[src/rtl/one_to_eight_demux.sv]
// one_to_eight_demux: registered 1-to-8 demux, one valid/ready slot per channel.
// Define DEMUX_RR_EN to ignore in_sel and route round-robin via rr_ptr.
module one_to_eight_demux #(
    parameter int WIDTH = 32
) (
    input  logic               clk,
    input  logic               rst_n,
    input  logic [WIDTH-1:0]   in_data,
    input  logic [2:0]         in_sel,
    input  logic               in_valid,
    output logic               in_ready,
    output logic [8*WIDTH-1:0] out_data,
    output logic [7:0]         out_valid,
    input  logic [7:0]         out_ready
);
    logic [2:0]            target;
    logic                  push;
    logic [7:0][WIDTH-1:0] slot;
`ifdef DEMUX_RR_EN
    logic [2:0] rr_ptr;
    logic       unused_sel;
    assign unused_sel = ^in_sel;
    assign target     = rr_ptr;
    always_ff @(posedge clk or negedge rst_n)
        if (!rst_n)    rr_ptr <= '0;
        else if (push) rr_ptr <= rr_ptr + 3'd1;
`else
    assign target = in_sel;
`endif
    // a draining slot can be refilled in the same cycle
    assign in_ready = ~out_valid[target] | out_ready[target];
    assign push     = in_valid & in_ready;
    assign out_data = slot;
    always_ff @(posedge clk or negedge rst_n) begin
        if (!rst_n) begin
            out_valid <= '0;
            slot      <= '0;
        end else begin
            for (int i = 0; i < 8; i++) begin
                if (push && target == 3'(i)) begin
                    slot[i]      <= in_data;
                    out_valid[i] <= 1'b1;
                end else if (out_ready[i]) begin
                    out_valid[i] <= 1'b0;
                end
            end
        end
    end
endmodule
[config.mk]
export PLATFORM = ihp-sg13g2
export DESIGN_NAME = one_to_eight_demux
export DESIGN_NICKNAME = d
export VERILOG_FILES = /design/src/rtl/one_to_eight_demux.sv
export SDC_FILE = /design/constraint.sdc
export NUM_CORES = 1
export LEC_CHECK = 0
export BUFFER_PORTS_ARGS = -buffer_cell sg13g2_buf_2
export CAP_MARGIN = 0
export CORE_MARGIN = 18
export CORE_UTILIZATION = 55
export CTS_CLUSTER_SIZE = 8
export DETAILED_ROUTE_END_ITERATION = 6
export HOLD_SLACK_MARGIN = 0.06
export PLACE_DENSITY = 0.83
export SLEW_MARGIN = 25
export SYNTH_ARGS = -nofsm -noshare
export SYNTH_HDL_FRONTEND = slang
export SYNTH_SLANG_ARGS = --single-unit
export TNS_END_PERCENT = 100
[constraint.sdc]
create_clock -name clk -period 1.7 [get_ports clk]
set_input_delay 0.085 -clock clk [delete_from_list [all_inputs] [get_ports clk]]
set_output_delay 0.085 -clock clk [all_outputs]
set_load 0.005 [all_outputs]
[ihp-sg13g2_excerpts/config.mk]
# Excerpt of ihp-sg13g2/config.mk
# A value set with ?= is a default, which the design's own settings replace.
export DONT_USE_CELLS += \
sg13g2_lgcp_1 \
sg13g2_sighold \
sg13g2_slgcp_1 \
sg13g2_dfrbp_2
export IO_PLACER_V ?= Metal2
export IO_PLACER_H ?= Metal3
export CORE_MARGIN ?= 17.5
export PLACE_DENSITY ?= 0.65
export MIN_ROUTING_LAYER    ?= Metal2
export MAX_ROUTING_LAYER    ?= Metal5
[ihp-sg13g2_excerpts/tech.lef]
# Excerpt of ihp-sg13g2/lef/sg13g2_tech.lef
LAYER Metal1
  TYPE ROUTING ;
  DIRECTION HORIZONTAL ;
  PITCH 0.42 ;
  WIDTH 0.16 ;
END Metal1
LAYER Metal2
  TYPE ROUTING ;
  DIRECTION VERTICAL ;
  PITCH 0.48 ;
  WIDTH 0.20 ;
END Metal2
LAYER Metal3
  TYPE ROUTING ;
  DIRECTION HORIZONTAL ;
  PITCH 0.42 ;
  WIDTH 0.20 ;
END Metal3
LAYER Metal4
  TYPE ROUTING ;
  DIRECTION VERTICAL ;
  PITCH 0.48 ;
  WIDTH 0.20 ;
END Metal4
LAYER Metal5
  TYPE ROUTING ;
  DIRECTION HORIZONTAL ;
  PITCH 0.42 ;
  WIDTH 0.20 ;
END Metal5
# Excerpt of ihp-sg13g2/lef/sg13g2_stdcell.lef
SITE CoreSite
  CLASS CORE ;
  SIZE 0.48 BY 3.78 ;
END CoreSite
[ihp-sg13g2_excerpts/setRC.tcl]
# Excerpt of ihp-sg13g2/setRC.tcl
# Resistance in kohm and capacitance in pF, per um of wire. Final timing uses extracted values instead.
set_layer_rc -layer Metal2 -resistance 2.53519E-03 -capacitance 1.69121E-04
set_layer_rc -layer Metal3 -resistance 1.54329E-03 -capacitance 1.82832E-04
set_layer_rc -layer Metal4 -resistance 6.31424E-04 -capacitance 1.66454E-04
set_layer_rc -layer Metal5 -resistance 6.84051E-04 -capacitance 8.57431E-05
set_wire_rc -signal -resistance 2.07259E-03 -capacitance 1.73072E-04
set_wire_rc -clock -resistance 2.48603E-03 -capacitance 1.44812E-04
[ihp-sg13g2_excerpts/cells.lib]
/* Parts of the Liberty data used for synthesis and timing (excerpt, values as in the source). It
   holds, for a selection of cell families, the type with the most total area after synthesis of the
   first run. It also covers part of the worst setup path after layout of the first run. Delay
   tables are given for some arcs of that path, cut to the rows and columns near its slews and
   loads. Of an arc's conditions, only those that set its delay on the path are kept. Further tables
   are examples, with their first few index points only. Everything else is left out. */
/* ihp-sg13g2/lib/sg13g2_stdcell_typ_1p20V_25C.lib */
library (sg13g2_stdcell_typ_1p20V_25C) {
  delay_model : table_lookup;
  capacitive_load_unit (1,pf);
  leakage_power_unit : "1pW";
  time_unit : "1ns";
  voltage_unit : "1V";
  nom_temperature : 25;
  nom_voltage : 1.2;
  operating_conditions (sg13g2_stdcell_typ_1p20V_25C) {
    process : 1;
    temperature : 25;
    voltage : 1.2;
  }
  lu_table_template (TIMING_DELAY_7x7ds1) {
    variable_1 : input_net_transition;
    variable_2 : total_output_net_capacitance;
  }
  power_lut_template (passive_POWER_7x1ds1) {
    variable_1 : input_transition_time;
  }
  cell (sg13g2_and4_1) {
    area : 14.5152;
    pin (X) {
      direction : "output";
      function : "(A*B*C*D)";
      max_capacitance : 0.3;
      timing () {
        related_pin : "C";
        timing_sense : positive_unate;
        timing_type : combinational;
        cell_rise (TIMING_DELAY_7x7ds1) {
          index_1 ("0.0186, 0.0966");
          index_2 ("0.039, 0.0648, 0.108, 0.18");
          values ( \
            "0.264012, 0.336482, 0.456441, 0.65585", \
            "0.292928, 0.36531, 0.48539, 0.684994" \
          );
        }
      }
    }
    pin (A) {
      direction : "input";
      capacitance : 0.00236977;
    }
    pin (B) {
      direction : "input";
      capacitance : 0.00249579;
    }
    pin (C) {
      direction : "input";
      capacitance : 0.00249119;
    }
    pin (D) {
      direction : "input";
      capacitance : 0.00249915;
    }
  }
  cell (sg13g2_buf_16) {
    area : 45.36;
    cell_leakage_power : 1385.39;
    pin (X) {
      direction : "output";
      function : "A";
      max_capacitance : 4.8;
    }
    pin (A) {
      direction : "input";
      capacitance : 0.0170499;
    }
  }
  cell (sg13g2_buf_8) {
    area : 23.5872;
    pin (X) {
      direction : "output";
      function : "A";
      max_capacitance : 2.4;
      timing () {
        related_pin : "A";
        timing_sense : positive_unate;
        timing_type : combinational;
        cell_rise (TIMING_DELAY_7x7ds1) {
          index_1 ("0.174, 0.3294");
          index_2 ("0.001, 0.1872");
          values ( \
            "0.118276, 0.194256", \
            "0.153844, 0.234287" \
          );
        }
      }
    }
    pin (A) {
      direction : "input";
      capacitance : 0.00856578;
    }
  }
  cell (sg13g2_dfrbpq_1) {
    area : 48.9888;
    cell_leakage_power : 510.516;
    pin (Q) {
      direction : "output";
      function : "IQ";
      max_capacitance : 0.3;
    }
    pin (CLK) {
      direction : "input";
      capacitance : 0.00276968;
      internal_power () {
        rise_power (passive_POWER_7x1ds1) {
          index_1 ("0.0186, 0.0966, 0.174");
          values ( \
            "0.0110468, 0.0106605, 0.0106869" \
          );
        }
      }
    }
    pin (D) {
      direction : "input";
      capacitance : 0.00141962;
    }
    pin (RESET_B) {
      direction : "input";
      capacitance : 0.00508666;
    }
    ff (IQ,IQN) {
      clear : "RESET_B'";
      clocked_on : "CLK";
      next_state : "D";
    }
  }
  cell (sg13g2_dlygate4sd3_1) {
    area : 16.3296;
    pin (X) {
      direction : "output";
      function : "A";
      max_capacitance : 0.3;
      timing () {
        related_pin : "A";
        timing_sense : positive_unate;
        timing_type : combinational;
        cell_rise (TIMING_DELAY_7x7ds1) {
          index_1 ("0.0186, 0.0966");
          index_2 ("0.001, 0.0234, 0.039");
          values ( \
            "0.345051, 0.422955, 0.467798", \
            "0.385669, 0.463611, 0.508373" \
          );
        }
      }
    }
    pin (A) {
      direction : "input";
      capacitance : 0.00150175;
    }
  }
  cell (sg13g2_mux2_1) {
    area : 18.144;
    cell_leakage_power : 246.339;
    pin (X) {
      direction : "output";
      function : "(!S*A0)+(S*A1)";
      max_capacitance : 0.3;
      timing () {
        related_pin : "S";
        timing_sense : negative_unate;
        timing_type : combinational;
        when : "(A0 * !A1)";
        cell_fall (TIMING_DELAY_7x7ds1) {
          index_1 ("0.0186, 0.0966");
          index_2 ("0.001, 0.0234");
          values ( \
            "0.138607, 0.204684", \
            "0.171992, 0.237997" \
          );
        }
      }
    }
    pin (A0) {
      direction : "input";
      capacitance : 0.00278055;
    }
    pin (A1) {
      direction : "input";
      capacitance : 0.00288461;
    }
    pin (S) {
      direction : "input";
      capacitance : 0.00505031;
    }
  }
  cell (sg13g2_nand2b_1) {
    area : 9.072;
    pin (Y) {
      direction : "output";
      function : "!(!A_N*B)";
      max_capacitance : 0.3;
      timing () {
        related_pin : "A_N";
        timing_sense : positive_unate;
        timing_type : combinational;
        cell_rise (TIMING_DELAY_7x7ds1) {
          index_1 ("0.0186, 0.0966");
          index_2 ("0.001, 0.0234");
          values ( \
            "0.0520899, 0.117563", \
            "0.0854411, 0.151485" \
          );
        }
      }
    }
    pin (A_N) {
      direction : "input";
      capacitance : 0.00224218;
    }
    pin (B) {
      direction : "input";
      capacitance : 0.00302537;
    }
  }
}
# Use of the excerpt's cells after synthesis of the first run

Cells by type:

| cell type                     | count | area (um2) |
|---|---|---|
| dfrbpq_1                      | 264   | 12933.0 |
| mux2_1                        | 257   | 4663.0 |
| buf_16                        | 16    | 725.8 |
| buf_8                         | 16    | 377.4 |
| nand2b_1                      | 8     | 72.6 |
| and4_1                        | 2     | 29.0 |
| types not in the excerpt (11) | 61    | 571.5 |
| total                         | 624   | 19372.3 |

# Cell delays on the worst setup path of the routed design of the first run

Extracted parasitics: loads include the wires, and delays are computed at the effective capacitance, not at the whole load.

Path type: input -> register
Arrival at the input port: 0.0850 ns

Arc by arc:

| cell type     | pins     | edge in and out | wire delay to the input (ns) | slew at the input (ns) | fanout | output load (pF) | cell delay (ns) | arrival at the output (ns) |
|---|---|---|---|---|---|---|---|---|
| dlygate4sd3_1 | A -> X   | rise -> rise    | 0.0001                       | 0.0001                 | 1      | 0.0053           | 0.3504          | 0.4355 |
| buf_2         | A -> X   | rise -> rise    | 0.0000                       | 0.0426                 | 1      | 0.0030           | 0.0706          | 0.5061 |
| nand2b_1      | A_N -> Y | rise -> rise    | 0.0000                       | 0.0197                 | 3      | 0.0148           | 0.0927          | 0.5989 |
| and4_1        | C -> X   | rise -> rise    | 0.0002                       | 0.0732                 | 7      | 0.0655           | 0.3575          | 0.9566 |
| buf_8         | A -> X   | rise -> rise    | 0.0006                       | 0.2755                 | 8      | 0.0653           | 0.1676          | 1.1247 |
| buf_4         | A -> X   | rise -> rise    | 0.0035                       | 0.0539                 | 7      | 0.0550           | 0.1333          | 1.2615 |
| mux2_1        | S -> X   | rise -> fall    | 0.0004                       | 0.0698                 | 1      | 0.0054           | 0.1736          | 1.4355 |

Arrival time: 1.4356 ns
Data required time: 1.8746 ns
Setup slack: 0.4390 ns

==> flow_summary.yaml, run 1 <==
placed_design:
  gp_congestion: 0.584
  io_buffers: 310
  dp_slack_ns: 0.388
  place_hpwl_mm: 31.9
min_path:
  min_path_cells: 4
  holdPathEnd: "out_valid[5]"
  min-delay-path-class: "in2reg"
  worstHoldStart: "in_sel[1]"
critical_path:
  end_kind: "flop"
  r2r.worst_path.cells: 5
  start_kind: "primary input"
  path_buf_inv: 4
  critical-path-max-stage-delay_ns: 0.36
  reg2reg_from: "out_valid[3]"
  cp.required_ns: 1.87
  r2r-end: "out_data[117]"
  cp_max_fo: 8
  arrival_ns: 1.44
  crit_family: "buffers and inverters"
  cp_slowest_cell: "and4_1"
  crit_chain: "dlygate4sd3_1 -> buf_2 -> nand2b_1 -> and4_1 -> buf_8 -> buf_4 -> mux2_1"
  path_class: "in2reg"
  regToRegSetupSlack_ns: 0.50
yosys:
  avgSynthCellArea_um2: 31.0
  yosys.area.top_type: "dfrbpq_1"
  synthTopCellsByArea: "dfrbpq_1, mux2_1, buf_16, buf_8, buf_1"
  dominantRegCellSynth: "dfrbpq_1"
  synth.top_cell.area_share: 0.668
  syn_area_um2: 19400
  synth-seq-area-share: 0.668
  synthCells: 624
  synth_nets: 670
  ys_types: 17
  ys.warnings.count: 1
  synth_common_cells: "dfrbpq_1, mux2_1, buf_1, buf_16, buf_8"
  yosys.cell_count.top_type: "dfrbpq_1"
  ys_seq_elements: 264
detailed_routing:
  routed_wl_mm: 42.9
  vias: 6593
  first_pass_iters: 4
  routedWlPerCell_um: 40.8
  drtAntennaViolNets: 0
  drt_iter0_drc: 358
  drc: 0
  vias_per_cell: 6.27
floorplan:
  die_h_um: 224
  die_area_um2: 50000
  placementRows: 49
  taps: 0
  core_um2: 34700
  die_w_um: 224
  initial_core_util: 0.559
  ios: 311
power_and_ir_drop:
  cellPowerDensity_nw_per_um2: 764
  p_leak_nw: 898
  vdd_ir_drop_max_mv: 7.14
final_layout:
  syn2layout_area_growth_pct: 25.6
  layout-drive-gt1-share: 0.367
  regArea_um2: 12900
  multiInputGateArea_um2: 5060
  diodes: 0
  nNetsFinal: 1092
  fill_cells: 1298
status:
  status: "finished clean"
grt:
  grt_pass1_wl_mm: 62.4
  grt_max_degree: 9
  grt_pass1_vias: 7182
  grt_overflow_total: 0
  grt_use_total: 0.111
  antenna_found_initial: 0
cts:
  cts_tree: "done"
  clk_latency_ns: 0.30
  htreeDepth: 3
  cts.clk_slew.worst_paths_ns: 0.03
  clockBufferDepth: 3
  cts_root_buf: "buf_8"
  numCtsBuffers: 42
  clock_sinks: 264
  post-cts-setup-buffer-count: 0
sta:
  fin_crit_ns: 1.26
  setup_tns_ns: 0
  worst_pin_slew_ns: 0.332
  drv_fanout: 0
  report.final.slew_viol_count: 0
  skew_ns: 0.00854
  setup_viol: 0
  hold_violations: 0
  fmax_ghz: 0.793
  fin_ws_ns: 0.439
  rsz0062_at_grt: "no"
  fin_crit_sh: 0.742
  timing.slew.headroom: 0.868
job:
  maxCapViolCount: 0
==> report_power, final <==
group | internal (mW) | total (mW) | switching (mW)
Clock | 3.79 | 5.62 | 1.82
Sequential | 10.1 | 10.7 | 0.566
Combinational | 1.42 | 2.32 | 0.900
Total | 15.3 | 18.6 | 3.29
==> final cells by class <==
class,count,share of cell area
Sequential cell,264,0.532
Multi-Input combinational cell,293,0.208
Timing Repair Buffer,445,0.177
Clock buffer,49,0.0833
==> flip-flops by register name, indices dropped and copies added (netlist names) <==
signal and cells:
out_valid 8, out_data 256
==> through the flow <==
stage / cell area (um2) / power, mW / utilization / std cells / hold slack, ns
floorplan: 19400 / 11.4 / - / 624 / 0.182
global placement: 21600 / 12.9 / 0.623 / 959 / 0.308
detailed placement: 21600 / 12.9 / 0.623 / 959 / 0.309
CTS: 24300 / 18.6 / 0.702 / 1051 / 0.0627
global route: 24300 / 19.1 / 0.702 / 1051 / 0.0865
finish: 24300 / 18.6 / 0.702 / 1051 / 0.0917
==> routing by layer <==
metal   wire length (um)  part of all wire  GRT usage
Metal2             22500              0.53      0.275
Metal3             19300              0.45      0.177
Metal4              1030             0.024    0.00270
Metal5                 0                 0          0
==> cells by family (layout without fill, tap and decap cells) <==
logic type	after synthesis	after routing	share of synthesized area
buf+inv	67	494	0.0712
mux	259	259	0.245
simple gates	34	34	0.0166
flops	264	264	0.668
==> worst min-delay path: stages <==
cell	delay [ns]
buf_2	0.12
nor2b_2	0.07
nand2_1	0.04
nand2_1	0.04
==> layout by cell type (no fill, tap or decap), types with 4 or more instances in the layout <==
cell type / synthesis / routed
nand2_1: 10 / 10
buf_2: 0 / 325
dfrbpq_1: 264 / 264
dlygate4sd3_1: 0 / 43
buf_4: 3 / 5
buf_16: 16 / 40
nand2b_1: 8 / 8
buf_8: 16 / 13
mux2_1: 257 / 257
buf_1: 32 / 68
nand3_1: 4 / 4
==> worst max-delay path by stage <==
stage / from / to / slack [ns] / cells past startpoint
2_1_floorplan: in_valid / out_data[226] / 0.83 / 6
3_3_place_gp: in_sel[0] / out_data[37] / 0.41 / 5
3_5_place_dp: in_sel[0] / out_data[41] / 0.39 / 5
4_1_cts: out_ready[7] / out_data[230] / 0.44 / 6
5_1_grt: out_valid[4] / out_data[158] / 0.40 / 5
6_report: out_ready[3] / out_data[117] / 0.44 / 7
==> repair_timing <==
item                                   CTS  global route
endpoints found under the hold margin  241             0
hold buffers                            43             0
resized for setup                        0             0
Note: power is estimated with default switching activity, not from simulation.
==> run 2, diff against run 1 <==
--- a/config.mk
+++ b/config.mk
@@ -8,11 +8,11 @@
 export BUFFER_PORTS_ARGS = -buffer_cell sg13g2_buf_2
 export CAP_MARGIN = 0
 export CORE_MARGIN = 18
-export CORE_UTILIZATION = 55
+export CORE_UTILIZATION = 53
 export CTS_CLUSTER_SIZE = 8
 export DETAILED_ROUTE_END_ITERATION = 6
 export HOLD_SLACK_MARGIN = 0.06
-export PLACE_DENSITY = 0.83
+export PLACE_DENSITY = 0.8
 export SLEW_MARGIN = 25
 export SYNTH_ARGS = -nofsm -noshare
 export SYNTH_HDL_FRONTEND = slang
==> constraint.sdc (replaced) <==
create_clock -name clk -period 1.2 [get_ports clk]
set_input_delay 0.06 -clock clk [delete_from_list [all_inputs] [get_ports clk]]
set_output_delay 0.06 -clock clk [all_outputs]
set_load 0.005 [all_outputs]
==> flow_summary.yaml, run 2 (synthesis gave the netlist of run 1 again) <==
job:
  maxCapViolCount: 0
floorplan:
  ios: 311
  initial_core_util: 0.538
  taps: 0
  die_area_um2: 51600
  core_um2: 36000
  placementRows: 50
  die_h_um: 227
  die_w_um: 227
final_layout:
  final_common_cell: "buf_2"
  layout-drive-gt1-share: 0.391
  fill_cells: 1425
  largest_reg_flops: 256
  multiInputGateArea_um2: 5060
  diodes: 0
  final_cells: 1063
  layout_common_cells: "buf_2, dfrbpq_1, mux2_1, buf_1, dlygate4sd3_1"
  fin_area_um2: 24800
  nNetsFinal: 1104
  syn2layout_area_growth_pct: 27.8
  regArea_um2: 12900
critical_path:
  start_kind: "primary input"
  path_class: "in2out"
  cp_slowest_cell: "dlygate4sd3_1"
  r2r-end: "out_data[246]"
  cp_common_cell: "buf_2"
  critical-path-max-stage-delay_ns: 0.37
  arrival_ns: 1.10
  r2r.worst_path.cells: 6
  cp.required_ns: 1.14
  regToRegSetupSlack_ns: 0.11
  end_kind: "primary output"
  cp_max_fo: 3
  crit_chain: "dlygate4sd3_1 -> buf_2 -> nand2b_1 -> mux4_1 -> mux2_1 -> buf_2"
  reg2reg_from: "out_valid[7]"
grt:
  grt_pass1_wl_mm: 60.5
  grt_max_degree: 9
  grt_pass1_vias: 7092
  antenna_found_initial: 0
  grt_use_total: 0.105
  grt_overflow_total: 0
detailed_routing:
  first_pass_iters: 4
  drtAntennaViolNets: 0
  drt_iter0_drc: 308
  routedWlPerCell_um: 39.8
  drc: 0
  vias_per_cell: 6.03
  vias: 6415
  routed_wl_mm: 42.3
sta:
  setup_tns_ns: 0
  timing.slew.headroom: 0.885
  skew_ns: 0.00887
  setup_viol: 0
  fin_ws_ns: 0.0382
  fin_crit_ns: 1.16
  rsz0062_at_grt: "no"
  fmax_ghz: 0.861
  report.final.slew_viol_count: 0
  hold_violations: 0
  worst_pin_slew_ns: 0.289
  drv_fanout: 0
  fin_crit_sh: 0.968
placed_design:
  dp_slack_ns: 0.0913
  dpl_cell_area_um2: 22000
  io_buffers: 310
  gp_congestion: 0.583
  dp_cells: 969
  place_hpwl_mm: 31.6
cts:
  cts.clk_slew.worst_paths_ns: 0.02
  numCtsBuffers: 42
  clock_sinks: 264
  cts_root_buf: "buf_8"
  cts_tree: "done"
  clockBufferDepth: 3
  htreeDepth: 3
  clk_latency_ns: 0.30
min_path:
  min-delay-path-class: "in2async"
power_and_ir_drop:
  netSwitchingFraction: 0.176
  vdd_ir_drop_max_mv: 10.2
  p_leak_nw: 957
  p_int_mw: 21.7
  switchingPower_mw: 4.63
  p_seq_frac: 0.573
  cellPowerDensity_nw_per_um2: 1060
  combPwrFrac: 0.126
  clockPowerShare: 0.301
status:
  status: "finished clean"
-- run 2: cell types whose count changed in the layout (fill, tap and decap cells not counted) --
| cell | delta |
|---|---|
| buf_1 | -19 |
| buf_8 | +17 |
| buf_2 | +8 |
| buf_4 | +5 |
| dlygate4sd3_1 | +1 |
-- run 2: final cells by class --
cell class	instances	area share
clock buffers	49	0.0819
repair buffers	457	0.191
multi-input cells	293	0.204
flip-flops and latches	264	0.522
-- run 2: per-layer routing --
| layer | routed length (um) | part of all wire | vias to the layer above | GRT usage |
|---|---|---|---|---|
| Metal1 | - | - | 3256 | - |
| Metal2 | 22800 | 0.54 | 3093 | 0.260 |
| Metal3 | 19200 | 0.45 | 66 | 0.170 |
| Metal4 | 385 | 0.0091 | 0 | 0.000595 |
| Metal5 | 0 | 0 | - | 0 |
-- run 2: worst max-delay path: cells and delay by family --
family	cells	cell delay (ns)
buf+inv	3	0.54
mux	2	0.33
simple gates	1	0.16
-- run 2: what timing repair did --
action,in CTS,in global routing
setup endpoints to repair,0,4
endpoints found under the hold margin,264,0
hold buffers,44,0
setup buffers,0,1
gates resized for setup,0,1
-- run 2: metrics by stage --
stage / power, mW / hold slack, ns / util
after floorplan: 16.2 / 0.157 / -
after global placement: 18.3 / 0.281 / 0.611
after detailed placement: 18.4 / 0.284 / 0.611
after CTS: 26.4 / 0.139 / 0.687
after global routing: 27.0 / 0.139 / 0.687
final: 26.4 / 0.148 / 0.687
-- run 2: worst max path at each step --
stage                    endpoint  cells after the start    startpoint
floorplan           out_data[226]                      6      in_valid
global placement    out_data[114]                      6      in_valid
detailed placement  out_data[107]                      6      in_valid
CTS                      in_ready                      4  out_valid[7]
global route             in_ready                      4  out_valid[7]
finish                   in_ready                      6  out_ready[0]
-- run 2: power groups by stage --
stage	Clock, mW	Combinational [mW]	Sequential, mW
after floorplan	0	1.23	14.9
after detailed placement	0	3.23	15.1
after global placement	0	3.14	15.1
final	7.93	3.33	15.1
after global routing	8.25	3.56	15.2
after CTS	7.96	3.33	15.1
==> run 3, diff against run 2 <==
--- a/config.mk
+++ b/config.mk
@@ -7,7 +7,6 @@
 export LEC_CHECK = 0
 export BUFFER_PORTS_ARGS = -buffer_cell sg13g2_buf_2
 export CAP_MARGIN = 0
-export CORE_MARGIN = 18
 export CORE_UTILIZATION = 53
 export CTS_CLUSTER_SIZE = 8
 export DETAILED_ROUTE_END_ITERATION = 6
==> flow_summary.yaml, run 3 (synthesis gave the netlist of run 1 again) <==
job:
  maxCapViolCount: 0
power_and_ir_drop:
  p_leak_nw: 965
  combPwrFrac: 0.125
  power_mw: 26.3
  cellPowerDensity_nw_per_um2: 1060
  switchingPower_mw: 4.58
  netSwitchingFraction: 0.174
  vdd_ir_drop_max_mv: 11.9
  p_int_mw: 21.7
  clockPowerShare: 0.301
  p_seq_frac: 0.574
sta:
  skew_ns: 0.0153
  fmax_ghz: 0.859
  fin_ws_ns: 0.0364
  setup_viol: 0
  hold_violations: 0
  fin_crit_sh: 0.970
  report.final.slew_viol_count: 0
  fin_crit_ns: 1.16
  worst_pin_slew_ns: 0.238
  timing.slew.headroom: 0.905
  drv_fanout: 0
detailed_routing:
  wl_metal4_um: 536
  vias_per_cell: 5.99
  drtAntennaViolNets: 0
  first_pass_iters: 4
  metal3_wirelength_mm: 19.1
  routed_wl_mm: 41.4
  routedWlPerCell_um: 38.6
  vias: 6423
  drc: 0
  wl_metal2_mm: 21.8
  drt_iter0_drc: 307
cts:
  clock_sinks: 264
  cts_root_buf: "buf_8"
  htreeDepth: 3
  cts.clk_slew.worst_paths_ns: 0.02
  clk_latency_ns: 0.31
  cts_tree: "done"
  numCtsBuffers: 42
  clockBufferDepth: 3
floorplan:
  die_h_um: 226
  die_w_um: 226
  initial_core_util: 0.538
  ios: 311
  taps: 0
  die_area_um2: 51200
  core_um2: 36000
  placementRows: 50
final_layout:
  final_common_cell: "buf_2"
  utilization: 0.687
  final_cells: 1072
  regArea_um2: 12900
  syn2layout_area_growth_pct: 27.7
  diodes: 0
  fin_area_um2: 24700
  multiInputGateArea_um2: 5060
  fill_cells: 1402
  layout-drive-gt1-share: 0.395
  largest_reg_flops: 256
  nNetsFinal: 1113
  layout_common_cells: "buf_2, dfrbpq_1, mux2_1, buf_1, dlygate4sd3_1"
critical_path:
  cp.required_ns: 1.37
  cp_max_fo: 8
  path_class: "in2reg"
  end_kind: "flop"
  arrival_ns: 1.34
  crit_family: "buffers and inverters"
  start_kind: "primary input"
  cp_slowest_cell: "dlygate4sd3_1"
  path_buf_inv: 4
  critical-path-max-stage-delay_ns: 0.36
  crit_chain: "dlygate4sd3_1 -> buf_2 -> nor2b_2 -> and3_2 -> buf_4 -> buf_1 -> mux2_1"
placed_design:
  dp_cells: 977
  dp_slack_ns: 0.0975
  dpl_cell_area_um2: 22000
  gp_congestion: 0.575
  io_buffers: 310
  place_hpwl_mm: 31.4
grt:
  antenna_found_initial: 0
  grt_overflow_total: 0
  grt_pass1_vias: 7126
  grt_use_total: 0.105
  grt_pass1_wl_mm: 60.0
  grt_max_degree: 9
min_path:
  min-delay-path-class: "in2async"
status:
  status: "finished clean"
run 3: cell types whose count changed in the layout (fill, tap and decap cells not counted):
cell           previous run  this run
buf_1                    49        51
and3_2                    0         1
dlygate4sd3_1            44        45
and3_1                    3         2
buf_2                   333       340
buf_4                    10        20
buf_8                    30        19
run 3: metal layers:
layer	up-vias	share of wire	track usage
Metal5	-	0	0
Metal4	0	0.013	0.000684
Metal3	73	0.46	0.171
Metal2	3066	0.53	0.256
Metal1	3284	-	-
run 3: power by group through the flow:
stage / clock network (mW) / registers, mW / logic [mW]
2_1_floorplan: 0 / 14.9 / 1.23
3_3_place_gp: 0 / 15.1 / 3.12
3_5_place_dp: 0 / 15.1 / 3.21
4_1_cts: 7.94 / 15.1 / 3.30
5_1_grt: 8.25 / 15.2 / 3.53
6_report: 7.92 / 15.1 / 3.29
run 3: stage by stage:
stage	TNS [ns]	hold WS [ns]
3_5_place_dp	0	0.293
5_1_grt	-0.0205	0.142
2_1_floorplan	0	0.157
6_report	0	0.152
3_3_place_gp	0	0.287
4_1_cts	0	0.146
run 3: final timing paths:
check                         startpoint             to  slack, ns  depth (start not counted)
max                            in_sel[0]  out_data[189]       0.04                          7
min                                rst_n  out_data[219]       0.15                          2
max reg2reg                 out_valid[0]   out_data[15]       0.11                          5
min reg2reg                out_data[197]  out_data[197]       0.31                          1
max in group asynchronous          rst_n   out_data[72]       0.62                          3
min in group clk               in_sel[1]   out_valid[7]       0.22                          4
run 3: timing repair:
item                                    4_1_cts  5_1_grt
setup buffers                                 0        1
endpoints found under the setup margin        0       27
resized for setup                             0        1
hold endpoints to repair                    259        0
hold buffers                                 45        0
run 3: cell type report:
class | instances | area share
clock buffers | 49 | 0.0819
multi-input cells | 293 | 0.205
flip-flops and latches | 264 | 0.523
repair buffers | 466 | 0.191
